**src/rtl/val2_generator_seq.sv**
```systemverilog
// Operand-2 generator for the EXE stage: immediate rotate, memory offset and
// immediate/register-amount shifts done iteratively, STEP bits per cycle.
module val2_generator_seq #(
    parameter int unsigned WIDTH = 32,
    parameter int unsigned STEP  = 1
) (
    input  logic             clk,
    input  logic             rst_n,
    input  logic             in_valid,
    output logic             in_ready,
    input  logic [WIDTH-1:0] Rm,
    input  logic [WIDTH-1:0] Rs,
    input  logic [11:0]      shift_operand,
    input  logic             immd,
    input  logic             is_mem_command,
    input  logic             carry_in,
    output logic             out_valid,
    input  logic             out_ready,
    output logic [WIDTH-1:0] val2_out,
    output logic             carry_out
);

    localparam int unsigned CW = $clog2(WIDTH + 2);
    localparam logic [CW-1:0] StepC   = CW'(STEP);
    localparam logic [7:0]    MaxLs   = 8'(WIDTH + 1);
    localparam logic [7:0]    MaxAsr  = 8'(WIDTH);
    localparam logic [7:0]    RorMask = 8'(WIDTH - 1);

    typedef enum logic [1:0] {StIdle, StShift, StDone} state_e;

    state_e           state_q, state_d;
    logic [WIDTH-1:0] val_q, val_d;
    logic [1:0]       type_q, type_d;
    logic [CW-1:0]    cnt_q, cnt_d;
    logic [WIDTH-1:0] val2_q, val2_d;
    logic             cout_q, cout_d;

    logic [WIDTH-1:0] ld_val, imm_ext;
    logic             ld_carry;
    logic [CW-1:0]    ld_cnt;
    logic [7:0]       amt, ror_amt;
    logic [31:0]      rot;

    logic             unused_rs;
    assign unused_rs = ^Rs[WIDTH-1:8];

    // Load-cycle decode: everything with a zero remaining count is resolved here.
    always_comb begin
        ld_val   = Rm;
        ld_carry = carry_in;
        ld_cnt   = '0;
        imm_ext  = {{(WIDTH-8){1'b0}}, shift_operand[7:0]};
        rot      = 32'({shift_operand[11:8], 1'b0});
        amt      = shift_operand[4] ? Rs[7:0] : {3'b000, shift_operand[11:7]};
        ror_amt  = amt & RorMask;
        // Immediate LSR #0 / ASR #0 stand for a shift of 32.
        if (!shift_operand[4] && amt == 8'd0 &&
            (shift_operand[6:5] == 2'b01 || shift_operand[6:5] == 2'b10)) begin
            amt = 8'd32;
        end
        if (is_mem_command) begin
            ld_val = {{(WIDTH-12){1'b0}}, shift_operand};
        end else if (immd) begin
            ld_val   = (imm_ext >> rot) | (imm_ext << (WIDTH - rot));
            ld_carry = (shift_operand[11:8] == 4'd0) ? carry_in : ld_val[WIDTH-1];
        end else if (!shift_operand[4] && shift_operand[6:5] == 2'b11 && amt == 8'd0) begin
            ld_val   = {carry_in, Rm[WIDTH-1:1]};
            ld_carry = Rm[0];
        end else if (amt != 8'd0) begin
            case (shift_operand[6:5])
                2'b00, 2'b01: ld_cnt = CW'((amt > MaxLs) ? MaxLs : amt);
                2'b10:        ld_cnt = CW'((amt > MaxAsr) ? MaxAsr : amt);
                default: begin
                    ld_cnt = CW'(ror_amt);
                    if (ror_amt == 8'd0) ld_carry = Rm[WIDTH-1];
                end
            endcase
        end
    end

    logic [CW-1:0]    step_k;
    logic [31:0]      k32;
    logic [WIDTH-1:0] sh_val, lsl_m1, lsr_m1;
    logic             sh_carry;

    // One SHIFT step; the carry is the last bit to leave, found by shifting k-1.
    always_comb begin
        step_k   = (cnt_q < StepC) ? cnt_q : StepC;
        k32      = 32'(step_k);
        lsl_m1   = val_q << (step_k - CW'(1));
        lsr_m1   = val_q >> (step_k - CW'(1));
        sh_val   = val_q;
        sh_carry = 1'b0;
        case (type_q)
            2'b00: begin
                sh_val   = val_q << step_k;
                sh_carry = lsl_m1[WIDTH-1];
            end
            2'b01: begin
                sh_val   = val_q >> step_k;
                sh_carry = lsr_m1[0];
            end
            2'b10: begin
                sh_val   = $signed(val_q) >>> step_k;
                sh_carry = lsr_m1[0];
            end
            default: begin
                sh_val   = (val_q >> step_k) | (val_q << (WIDTH - k32));
                sh_carry = lsr_m1[0];
            end
        endcase
    end

    always_comb begin
        state_d = state_q;
        val_d   = val_q;
        type_d  = type_q;
        cnt_d   = cnt_q;
        val2_d  = val2_q;
        cout_d  = cout_q;
        case (state_q)
            StIdle: begin
                if (in_valid) begin
                    val_d  = ld_val;
                    type_d = shift_operand[6:5];
                    cnt_d  = ld_cnt;
                    if (ld_cnt == '0) begin
                        state_d = StDone;
                        val2_d  = ld_val;
                        cout_d  = ld_carry;
                    end else begin
                        state_d = StShift;
                    end
                end
            end
            StShift: begin
                val_d = sh_val;
                cnt_d = cnt_q - step_k;
                if (cnt_q == step_k) begin
                    state_d = StDone;
                    val2_d  = sh_val;
                    cout_d  = sh_carry;
                end
            end
            StDone: begin
                if (out_ready) state_d = StIdle;
            end
            default: state_d = StIdle;
        endcase
    end

    always_ff @(posedge clk or negedge rst_n) begin
        if (!rst_n) begin
            state_q <= StIdle;
            val_q   <= '0;
            type_q  <= 2'b00;
            cnt_q   <= '0;
            val2_q  <= '0;
            cout_q  <= 1'b0;
        end else begin
            state_q <= state_d;
            val_q   <= val_d;
            type_q  <= type_d;
            cnt_q   <= cnt_d;
            val2_q  <= val2_d;
            cout_q  <= cout_d;
        end
    end

    assign in_ready  = (state_q == StIdle);
    assign out_valid = (state_q == StDone);
    assign val2_out  = val2_q;
    assign carry_out = cout_q;

endmodule

```
**config.mk**
```make
export PLATFORM = ihp-sg13g2
export DESIGN_NAME = val2_generator_seq
export DESIGN_NICKNAME = d
export VERILOG_FILES = /design/src/rtl/val2_generator_seq.sv
export SDC_FILE = /design/constraint.sdc
export NUM_CORES = 1
export LEC_CHECK = 0
export BUFFER_PORTS_ARGS = -buffer_cell sg13g2_buf_4
export CORE_ASPECT_RATIO = 0.5
export CORE_UTILIZATION = 36
export CTS_BUF_LIST = sg13g2_buf_4 sg13g2_buf_8 sg13g2_buf_16
export DETAILED_ROUTE_END_ITERATION = 12
export GPL_ROUTABILITY_DRIVEN = 0
export PLACE_DENSITY = 0.66
export SLEW_MARGIN = 20
export SYNTH_ARGS = -nofsm -noshare
export SYNTH_HDL_FRONTEND = slang
export SYNTH_SLANG_ARGS = --single-unit
```
**constraint.sdc**
```tcl
create_clock -name clk -period 1.5 [get_ports clk]
set_clock_uncertainty 0.1 [all_clocks]
set_input_delay 0.15 -clock clk [delete_from_list [all_inputs] [get_ports clk]]
set_output_delay 0.15 -clock clk [all_outputs]
set_load 0.02 [all_outputs]
```
[Word-level counts from Yosys, hierarchy flattened]
Index checks and enable logic that the tools add are counted.
Operators by class
  add/sub/neg operators: 4
  order comparisons: 3
  equality and inequality tests: 12
  shift operators: 8
  multiplexer cells: 39
  bitwise logic cells: 2
  reduce and logical (&&, ||, !) cells: 22
Operators by type and width (number)
  32-bit 2-to-1 mux: 7
  32-bit one-hot mux with 2 select lines: 2
  32-bit one-hot mux with 3 select lines: 1
  32-bit bitwise OR: 2
  32-bit by 6-bit << shifter with 32-bit output: 2
  6-bit 2-to-1 mux: 8
  32-bit by 32-bit << shifter with 32-bit output: 1
  8-bit by 32-bit << shifter with 32-bit output: 1
  32-bit by 6-bit right shift with 1-bit output: 1
  32-bit by 6-bit right shift with 32-bit output: 1
  8-bit by 5-bit right shift with 32-bit output: 1
  32-bit by 6-bit >>> shifter with 32-bit output: 1
  8-bit logical NOT: 3
  6-bit one-hot mux with 2 select lines: 2
  8-bit by 6-bit > comparator with 1-bit output, second input constant: 2
  8-bit 2-to-1 mux: 2
  1-bit 2-to-1 mux: 11
  2-bit equality test, second input constant: 4
  2-bit 2-to-1 mux: 4
  8-bit nonzero test: 1
  6-bit by 5-bit subtractor with 7-bit output, first input constant: 1
  6-bit by 6-bit subtractor with 7-bit output, first input constant: 1
  2-bit by 1-bit equality test with 1-bit output, second input constant: 3
  6-bit equality test: 1
  19 further kinds: 27
Word-level totals
  register bits after elaboration: 75

[Depth between registers and ports, before layout]
Gate-level depths: netlist of run 1.
  depth after elaboration: 16
  gate-level depth with buffers: 11

[Worst setup path after synthesis of run 1]
No wires, ideal clock.
  kind: input port to flip-flop
  start point: in shift_operand[10]
  end point: reg cout_q, in the netlist carry_out
  setup time: 0.122 ns
  arrival: 1.240 ns
  path slack: 0.038 ns
  stages: 9
  path buffers: 3
  cells stage by stage: buf_16 nor4_2 nand3_1 a221oi_1 nor4_2 o21ai_1 buf_8 buf_16 mux2_1
On the way
  cells in the longest elaborated chain, start to end: 15
  elaborated cells on any way between the ends: 36
  classes of those cells: 1 x add/sub; 2 x order compare; 1 x eq/ne; 2 x shift; 19 x mux; 1 x bitwise; 10 x reduce/logical
Ends and longest elaborated chain
  start, declared: line 13  | input logic [11:0] shift_operand,
  8-bit 2-to-1 mux: line 54  | amt = shift_operand[4] ? Rs[7:0] : {3'b000, shift_operand[11:7]};
  8-bit logical NOT: line 57  | if (!shift_operand[4] && amt == 8'd0 &&
  1-bit logical AND (2 in series): line 57
  8-bit 2-to-1 mux: line 57
  8-bit by 6-bit > comparator with 1-bit output, on equally long branches: line 72, 71
  6-bit 2-to-1 mux, on equally long branches: line 72, 71
  6-bit one-hot mux with 2 select lines: line 70  | case (shift_operand[6:5])
  6-bit 2-to-1 mux: line 69  | end else if (amt != 8'd0) begin
  6-bit 2-to-1 mux: line 66  | end else if (!shift_operand[4] && shift_operand[6:5] == 2'b11 && amt == 8'd0) begin
  6-bit 2-to-1 mux: line 63  | end else if (immd) begin
  6-bit 2-to-1 mux: line 61  | if (is_mem_command) begin
  6-bit logical NOT: line 127  | if (ld_cnt == '0) begin
  2-bit by 1-bit != test with 1-bit output (no source line)
  4-bit AND reduction (no source line)
  end signal, assigned: line 166  | cout_q <= cout_d;
  end, declared: line 36  | logic cout_q, cout_d;
Several ways; a longest one is shown, not always the timed one. The select of a mux whose other input is x is not followed.
A chain may end at the register's enable or synchronous reset.

[Final worst setup path of run 1]
  start point: reg cnt_q[2]
  end point: reg val2_q[1], in the netlist val2_out[1]
On the way
  cells in the longest elaborated chain, start to end: 8
  elaborated cells on any way between the ends: 14
  classes of those cells: 1 x add/sub; 1 x order compare; 2 x eq/ne; 4 x shift; 4 x mux; 1 x bitwise; 1 x reduce/logical
Ends and longest elaborated chain
  start, declared: line 34  | logic [CW-1:0] cnt_q, cnt_d;
  start signal, assigned: line 164  | cnt_q <= cnt_d;
  6-bit by 1-bit < comparator with 1-bit output: line 88  | step_k = (cnt_q < StepC) ? cnt_q : StepC;
  6-bit 2-to-1 mux: line 88
  6-bit by 6-bit subtractor with 7-bit output: line 108  | sh_val = (val_q >> step_k) | (val_q << (WIDTH - k32));
  32-bit by 32-bit << shifter with 32-bit output: line 108
  32-bit bitwise OR: line 108
  32-bit one-hot mux with 3 select lines: line 94  | case (type_q)
  32-bit 2-to-1 mux: line 139  | if (cnt_q == step_k) begin
  32-bit one-hot mux with 2 select lines: line 121  | case (state_q)
  end signal, assigned: line 165  | val2_q <= val2_d;
  end, declared: line 35  | logic [WIDTH-1:0] val2_q, val2_d;
Several ways; a longest one is shown, not always the timed one. The select of a mux whose other input is x is not followed.

==> out/metrics.yaml, run 1 <==
die:
  num_rows: 31
  die_h_um: 154
  die-area_um2: 42000
  die_w_um: 273
  n_tap_cell: 0
  initial_core_util_pct: 36.6
  core-area_um2: 27800
  ios: 118
detailed_routing:
  detail_route.wl_per_cell_um: 29.5
  metal4_length_um: 968
  top_layer_used: "Metal5"
  vias_per_cell: 6.41
  ant_nets: 0
  via_count: 5496
  wl_metal3_um: 11400
  wirelength_um: 25300
  wl_metal2_um: 12900
  drc: 0
  drt_iter0_drc: 338
  first_pass_iters: 5
sta:
  fanout_violations: 1
  relSlewSlack_pct: 89.4
  final-setup-viol-count: 0
  drv_slew: 0
  fin_crit_ps: 1430
  setup_slack_ps: 72.0
  tightest_slew_ps: 266
  fmax_mhz: 700
  period_share_pct: 95.2
  rsz0062_at_grt: "yes"
  hold_viol: 0
  setup_tns_ps: 0
yosys:
  syn_avg_cell_area_um2: 16.1
  synth_cell_type_count: 33
  syn_inst: 633
  synth_top_area_cell: "dfrbpq_1"
  synth_flop_cell: "dfrbpq_1"
  syn-num-nets: 716
  synth.most_common_cell: "mux2_1"
  yosysSeqAreaShare_pct: 36.1
  ys_ff_latch: 75
  yosys.area.top_type_share_pct: 36.1
  yosysWarnings: 1
  synth_area_leaders: "dfrbpq_1, mux2_1, o21ai_1"
  syn_area_um2: 10200
  synth_commonest_cells: "mux2_1, o21ai_1, nand2_1"
placement:
  dpl_cell_area_um2: 12400
  io_buffers: 93
  place_ws_ps: -210
  dp_hpwl_um: 20900
  dp_cells: 831
worst_setup_path:
  worstPathRequired_ps: 1570
  startpoint_type: "flip-flop"
  crit_top_cell: "o21ai_1"
  worst_path_largest_cell_delay_ps: 220
  crit_chain: "nor4_2 -> nand2_1 -> buf_4 -> buf_8 -> buf_2 -> nor2_1 -> a21oi_1 -> o21ai_1 -> o21ai_1"
  crit_path_top_delay_cell: "o21ai_1"
  end_kind: "flip-flop"
  crit_arrival_ps: 1500
  r2r_cells: 9
  worstSetupPathType: "reg -> reg"
  path_max_fanout: 8
grt:
  antenna_found_initial: 0
  grt_first_pass_wirelength_um: 38100
  grt_max_degree: 17
  grt_pass1_vias: 5457
  overflow: 0
  track_usage_pct: 7.77
outcome:
  status: "finished, violations left"
  violations: "fanout limit"
cts:
  cts_tree: "done"
  clk_latency_ps: 290
  clk_pin_slew_ps: 30
  cts-buffers-inserted: 17
  root_buffer: "buf_8"
  cts_sinks: 75
  h-tree-depth: 4
  cts_buffer_depth: 2
power_and_ir_drop:
  p_per_area_nw_per_um2: 835
  p_switching_mw: 3.19
  p_seq_share_pct: 39.9
  combPwrFrac_pct: 39.3
  power.internal_mw: 7.85
  ir_worst_vdd_mv: 9.70
  clock_power_share_pct: 20.7
  p_leak_nw: 1010
  p_total_mw: 11.0
  netSwitchingFraction_pct: 28.9
layout:
  multi_input_comb_area_um2: 5800
  fillCellCount: 1616
  final_area_um2: 13200
  stdcell_count: 858
  fin_nets: 938
  layout-drive-gt1-share_pct: 19.9
  seq_area_um2: 3670
  antenna_cells: 0
  synthToLayoutAreaGrowth_pct: 29.8
worst_hold_path:
  worstHoldPathType: "in -> reg"
  worstHoldPathCells: 3
run:
  max_cap_violations: 0
-- per-layer routing --
layer / vias up / global-route usage (%)
Metal1: 2803 / -
Metal2: 2511 / 18.5
Metal3: 180 / 13.0
Metal4: 2 / 0.164
Metal5: - / 0
-- worst paths after layout --
kind | start | slack (ps) | endpoint
worst min register to register | val2_out[30] | 180 | val2_out[30]
worst max-delay path | cnt_q[2] | 70 | val2_out[1]
max in group asynchronous | rst_n | 490 | val2_out[5]
worst min-delay path | in_valid | 80 | state_q[0]
worst max register to register | cnt_q[2] | 70 | val2_out[1]
min in group asynchronous | rst_n | 340 | val2_out[18]
-- cell type report --
cell class,count,area share (%)
Clock inverter,5,0.206
Sequential cell,75,27.8
Clock buffer,17,5.67
Multi-Input combinational cell,496,43.8
Timing Repair Buffer,259,22.2
Inverter,6,0.247
-- stage by stage --
stage / utilization [%] / hold slack (ps)
detailed placement: 44.6 / 178
finish: 47.6 / 76.2
CTS: 47.5 / 69.4
global route: 47.6 / 116
floorplan: - / 147
global placement: 44.6 / 179
-- power by group through the flow --
stage,clock network [mW],logic [mW],registers [mW]
after CTS,2.32,4.33,4.41
after global routing,2.41,4.68,4.49
after global placement,0,4.22,4.41
after floorplan,0,2.67,4.42
after detailed placement,0,4.31,4.42
final,2.29,4.34,4.41
-- cell usage in the layout, fill, tap and decap left out, drive strengths merged --
master | Yosys | final
nand2b | 14 | 14
mux2 | 128 | 128
mux4 | 2 | 2
and2 | 8 | 8
a21oi | 27 | 27
nand4 | 5 | 5
nor2 | 30 | 30
nand3b | 4 | 4
or4 | 2 | 2
a21o | 6 | 6
a22oi | 32 | 32
nor4 | 7 | 7
dfrbpq | 75 | 75
dlygate4sd3 | 0 | 2
buf | 56 | 274
nand2 | 82 | 82
or3 | 2 | 2
nor2b | 11 | 11
inv | 6 | 11
a221oi | 11 | 11
nor3 | 8 | 8
or2 | 3 | 3
and4 | 2 | 2
and3 | 5 | 5
o21ai | 87 | 87
nand3 | 18 | 18
xnor2 | 2 | 2
-- worst max-delay path, delay by kind of cell, from the launching register on --
kind                   cells  cell delay, ps
AO/OA/AOI/OAI              3             370
AND/OR/NAND/NOR            3             320
buffers and inverters      3             310
flip-flops                 1             200
-- cells by family (layout without fill, tap and decap cells) --
| group | count (synthesis) | after routing | synth area share, % |
|---|---|---|---|
| simple gates | 201 | 201 | 17.1 |
| compound gates | 163 | 163 | 15.9 |
| mux | 130 | 130 | 23.6 |
| flops | 75 | 75 | 36.1 |
| buf+inv | 62 | 287 | 7.01 |
| xor+xnor | 2 | 2 | 0.285 |
-- flip-flops by register name (all words and copies together) (netlist names) --
signal     count
cnt_q          6
val_q         32
state_q        2
carry_out      1
val2_out      32
type_q         2
-- repair_timing --
item,in CTS,in global routing
setup buffers,0,3
hold buffers,2,0
endpoints found under the hold margin,3,0
resized for setup,0,1
setup endpoints to repair,0,30
Power figures use the tool's default switching activity.
==> run 2, diff against run 1 <==
--- a/config.mk
+++ b/config.mk
@@ -12,6 +12,7 @@
 export DETAILED_ROUTE_END_ITERATION = 12
 export GPL_ROUTABILITY_DRIVEN = 0
 export PLACE_DENSITY = 0.66
+export RECOVER_POWER = 100
 export SLEW_MARGIN = 20
 export SYNTH_ARGS = -nofsm -noshare
 export SYNTH_HDL_FRONTEND = slang
==> run 2 against run 1 <==
The run still ends with fanout limit unresolved. Highest routed layer is now Metal4. Power fell by 2.3%. Largest power group unchanged. Sequential cell count did not move. Count of clock-buffer cells in the layout did not move. Fmax barely moved.
==> out/metrics.yaml, run 2 (synthesized netlist as in run 1, its figures left out) <==
die:
  die-area_um2: 42000  # unchanged
  ios: 118  # unchanged
  core-area_um2: 27800  # unchanged
  die_w_um: 273  # unchanged
  die_h_um: 154  # unchanged
  num_rows: 31  # unchanged
  initial_core_util_pct: 36.6  # unchanged
  n_tap_cell: 0  # unchanged
worst_hold_path:
  worstHoldPathCells: 3  # unchanged
  worstHoldPathType: "in -> reg"  # unchanged
grt:
  grt_max_degree: 17  # unchanged
  grt_first_pass_wirelength_um: 38100  # unchanged
  grt_pass1_vias: 5457  # unchanged
  antenna_found_initial: 0  # unchanged
  overflow: 0  # unchanged
  track_usage_pct: 7.77  # unchanged
worst_setup_path:
  end_kind: "flip-flop"  # unchanged
  startpoint_type: "input pin"  # was flip-flop
  rrSetupSlack_ps: 80  # was 70 ps
  worst_path_largest_cell_delay_ps: 210  # was 220 ps
  crit_path_top_delay_cell: "nor4_2"  # was o21ai_1
  crit_arrival_ps: 1500  # about the same
  path_max_fanout: 7  # was 8
  crit_chain: "buf_4 -> nor4_2 -> nand3_1 -> a221oi_1 -> nor4_2 -> o21ai_1 -> buf_4 -> buf_8 -> mux2_1"  # was nor4_2 -> nand2_1 -> buf_4 -> buf_8 -> buf_2 -> nor2_1 -> a21oi_1 -> o21ai_1 -> o21ai_1
  worstPathRequired_ps: 1570  # about the same
  r2r_cells: 9  # unchanged
  worstSetupPathType: "in -> reg"  # was reg -> reg
placement:
  io_buffers: 93  # unchanged
  dp_hpwl_um: 20900  # unchanged
  dp_cells: 831  # unchanged
detailed_routing:
  drc: 0  # unchanged
  first_pass_iters: 5  # unchanged
  detail_route.wl_per_cell_um: 29.4  # was 29.5 um
  drt_iter0_drc: 337  # was 338
  vias_per_cell: 6.38  # was 6.41
  ant_nets: 0  # unchanged
  wirelength_um: 25300  # about the same
  via_count: 5472  # was 5496
sta:
  rsz0062_at_grt: "yes"  # unchanged
  setup_tns_ps: 0  # unchanged
  fin_crit_ps: 1430  # about the same
  tightest_slew_ps: 257  # was 266 ps
  period_share_pct: 95.3  # was 95.2%
  final-setup-viol-count: 0  # unchanged
  drv_slew: 0  # unchanged
  relSlewSlack_pct: 89.8  # was 89.4%
  fanout_violations: 1  # unchanged
  hold_viol: 0  # unchanged
  fmax_mhz: 700  # about the same
cts:
  h-tree-depth: 4  # unchanged
  root_buffer: "buf_8"  # unchanged
  clk_pin_slew_ps: 30  # about the same
  cts_tree: "done"  # unchanged
  clk_latency_ps: 300  # was 290 ps
  cts_buffer_depth: 2  # unchanged
  cts-buffers-inserted: 17  # unchanged
  cts_sinks: 75  # unchanged
layout:
  antenna_cells: 0  # unchanged
  stdcell_count: 858  # unchanged
  fin_nets: 938  # unchanged
  final_cell_mix: "buf_1, mux2_1, o21ai_1"  # was mux2_1, buf_1, buf_4
  layout_commonest_cell: "buf_1"  # was mux2_1
  layout-drive-gt1-share_pct: 14.7  # was 19.9%
  synthToLayoutAreaGrowth_pct: 27.0  # was 29.8%
outcome:
  status: "finished, violations left"  # unchanged
  violations: "fanout limit"  # unchanged
power_and_ir_drop:
  ir_worst_vdd_mv: 8.22  # was 9.70 mV
  p_per_area_nw_per_um2: 835  # about the same
  p_leak_nw: 1020  # was 1010 nW
run:
  max_cap_violations: 0  # unchanged
[run 2: cell type report]
type                    instances  area [um2]
fillers                      1649       14900
multi-input cells             496        5800
flip-flops and latches         75        3670
repair buffers                259        2650
clock buffers                  17         749
inverters                       6        32.7
clock inverters                 5        27.2
[run 2: critical path: cells and delay by family]
kind | cells | cell delay [ps]
simple gates | 3 | 420
mux | 1 | 150
compound gates | 2 | 390
buf+inv | 3 | 380
[run 2: report_power, final]
group / internal [mW] / switching (mW) / total (mW)
Sequential: 3.92 / 0.471 / 4.39
Clock: 1.60 / 0.693 / 2.30
Combinational: 2.09 / 2.02 / 4.10
[run 2: worst paths after layout]
kind,endpoint,start
setup reg to reg,val2_out[1],cnt_q[2]
hold reg to reg,val2_out[30],val2_out[30]
max in group asynchronous,state_q[1],rst_n
min in group asynchronous,val2_out[18],rst_n
hold / removal,state_q[0],in_valid
setup / recovery,carry_out,shift_operand[10]
[run 2: stage by stage]
stage	power, mW	setup slack (ps)	utilization (%)	cell area, um2	hold WS, ps
6_report	10.8	70.7	46.5	12900	76.2
5_1_grt	11.3	-17.6	46.5	12900	116
4_1_cts	11.1	32.6	47.5	13200	69.4
3_5_place_dp	8.74	-210	44.6	12400	178
3_3_place_gp	8.63	-152	44.6	12400	179
2_1_floorplan	7.10	37.7	-	10200	147
[run 2: metal layers]
layer | track usage [%] | vias to the layer above | share of wire [%] | routed length [um]
Metal5 | 0 | - | 0 | 0
Metal4 | 0.164 | 0 | 3.2 | 796
Metal3 | 13.0 | 148 | 45 | 11400
Metal2 | 18.5 | 2518 | 52 | 13100
Metal1 | - | 2806 | - | -
[run 2: repair_timing]
item                       4_1_cts  5_1_grt
hold endpoints to repair         3        0
resized for setup                0        1
setup endpoints to repair        0       30
setup buffers                    0        3
hold buffers                     2        0
==> run 3, diff against run 2 <==
--- a/config.mk
+++ b/config.mk
@@ -13,6 +13,7 @@
 export GPL_ROUTABILITY_DRIVEN = 0
 export PLACE_DENSITY = 0.66
 export RECOVER_POWER = 100
+export REMOVE_ABC_BUFFERS = 1
 export SLEW_MARGIN = 20
 export SYNTH_ARGS = -nofsm -noshare
 export SYNTH_HDL_FRONTEND = slang
==> run 3 against run 2 <==
The run still ends with fanout limit unresolved. Count of clock-buffer cells in the layout did not move. Sequential share of layout area decreased by 0.26 points. Final cell count grew 0.23%. Wire length fell by 1.7%. First-iteration DRC count grew 1.5%. Global-route usage about the same. Critical endpoint is now cnt_q[4]. Largest power group unchanged.
==> out/metrics.yaml, run 3 (synthesized netlist as in run 1, its figures left out) <==
worst_setup_path:
  path_max_fanout: 6  # was 7
  startpoint_type: "flip-flop"  # was input pin
  worstSetupPathType: "reg -> reg"  # was in -> reg
  end_kind: "flip-flop"  # unchanged
  crit_arrival_ps: 1490  # was 1500 ps
  worstPathRequired_ps: 1580  # was 1570 ps
die:
  die_h_um: 154  # unchanged
  n_tap_cell: 0  # unchanged
  die_w_um: 273  # unchanged
  initial_core_util_pct: 36.6  # unchanged
  die-area_um2: 42000  # unchanged
  core-area_um2: 27800  # unchanged
  num_rows: 31  # unchanged
  ios: 118  # unchanged
detailed_routing:
  via_count: 5509  # was 5472
  drc: 0  # unchanged
  wirelength_um: 24800  # was 25300 um
  ant_nets: 0  # unchanged
  vias_per_cell: 6.41  # was 6.38
  first_pass_iters: 5  # unchanged
  detail_route.wl_per_cell_um: 28.9  # was 29.4 um
  drt_iter0_drc: 342  # was 337
cts:
  cts_sinks: 75  # unchanged
  h-tree-depth: 4  # unchanged
  cts_tree: "done"  # unchanged
  cts-buffers-inserted: 17  # unchanged
  cts_buffer_depth: 2  # unchanged
  clk_pin_slew_ps: 30  # about the same
  root_buffer: "buf_8"  # unchanged
  clk_latency_ps: 300  # about the same
layout:
  synthToLayoutAreaGrowth_pct: 28.1  # was 27.0%
  layout_commonest_cell: "buf_1"  # unchanged
  final_util_pct: 46.9  # was 46.5%
  antenna_cells: 0  # unchanged
  fin_nets: 940  # was 938
  layout-drive-gt1-share_pct: 15.8  # was 14.7%
  final_cell_mix: "buf_1, mux2_1, o21ai_1"  # unchanged
power_and_ir_drop:
  ir_worst_vdd_mv: 12.1  # was 8.22 mV
  p_total_mw: 10.8  # about the same
  p_leak_nw: 1010  # was 1020 nW
  p_per_area_nw_per_um2: 829  # was 835 nW/um2
grt:
  antenna_found_initial: 0  # unchanged
  overflow: 0  # unchanged
  grt_first_pass_wirelength_um: 38400  # was 38100 um
  grt_pass1_vias: 5676  # was 5457
  grt_max_degree: 17  # unchanged
  track_usage_pct: 7.80  # was 7.77%
sta:
  hold_viol: 0  # unchanged
  period_share_pct: 94.3  # was 95.3%
  fmax_mhz: 707  # was 700 MHz
  fanout_violations: 1  # unchanged
  whs_ps: 92.6  # was 76.2 ps
  rsz0062_at_grt: "yes"  # unchanged
  drv_slew: 0  # unchanged
  relSlewSlack_pct: 88.2  # was 89.8%
  tightest_slew_ps: 297  # was 257 ps
  fin_crit_ps: 1410  # was 1430 ps
  final-setup-viol-count: 0  # unchanged
placement:
  io_buffers: 93  # unchanged
  dp_hpwl_um: 20200  # was 20900 um
run:
  max_cap_violations: 0  # unchanged
outcome:
  violations: "fanout limit"  # unchanged
  status: "finished, violations left"  # unchanged
worst_hold_path:
  worstHoldPathType: "in -> reg"  # unchanged
run 3: cell types whose count changed in the layout (fill, tap and decap cells not counted), sizes merged:
cell	delta
buf	+1
dlygate4sd3	+1
run 3: layout make-up:
type                    instances  area (um2)
fillers                      1641       14700
inverters                       6        32.7
clock inverters                 5        27.2
clock buffers                  17         749
repair buffers                261        2760
flip-flops and latches         75        3670
multi-input cells             496        5800
run 3: through the flow:
| step | setup WS, ps | TNS (ps) | std cells | cell area, um2 |
|---|---|---|---|---|
| final | 86.0 | 0 | 860 | 13000 |
| after CTS | 32.1 | 0 | 856 | 13300 |
| after detailed placement | -170 | -7110 | 831 | 12400 |
| after floorplan | -1300 | -79690 | 577 | 9500 |
| after global placement | -122 | -4590 | 831 | 12400 |
| after global routing | -2.67 | -3.77 | 860 | 13000 |
run 3: path summary, 6_finish.rpt:
check                               start      endpoint  slack (ps)  depth (start not counted)
max                              cnt_q[3]      cnt_q[4]          90                          8
min                        is_mem_command  val2_out[31]          90                          4
max reg2reg                      cnt_q[3]      cnt_q[4]          90                          8
min reg2reg                   val2_out[0]   val2_out[0]         180                          2
max in group asynchronous           rst_n     val_q[20]         310                          4
min in group asynchronous           rst_n  val2_out[13]         420                          2
run 3: worst max-delay path: stages, from the launching register on:
cell	delay [ps]
dfrbpq_1	230
nor4_2	60
buf_1	100
nor4_1	250
nand2_1	140
nor3_1	150
a21oi_1	70
a22oi_1	100
a21o_1	90
run 3: per-layer routing:
layer,GRT usage [%],vias to the layer above,routed length (um)
Metal1,-,2808,-
Metal2,19.4,2531,13200
Metal3,12.4,164,10600
Metal4,0.0103,6,856
Metal5,0.0910,-,93
run 3: where the power goes:
part,switching [mW],total (mW),internal (mW)
Combinational,2.02,4.15,2.12
Sequential,0.447,4.36,3.91
Clock,0.703,2.31,1.60
run 3: timing repair:
item / 4_1_cts / 5_1_grt
setup endpoints to repair: 1 / 14
hold buffers: 3 / 0
setup buffers: 0 / 4
pin swaps: 0 / 7
gates resized for setup: 1 / 4
endpoints found under the hold margin: 7 / 0
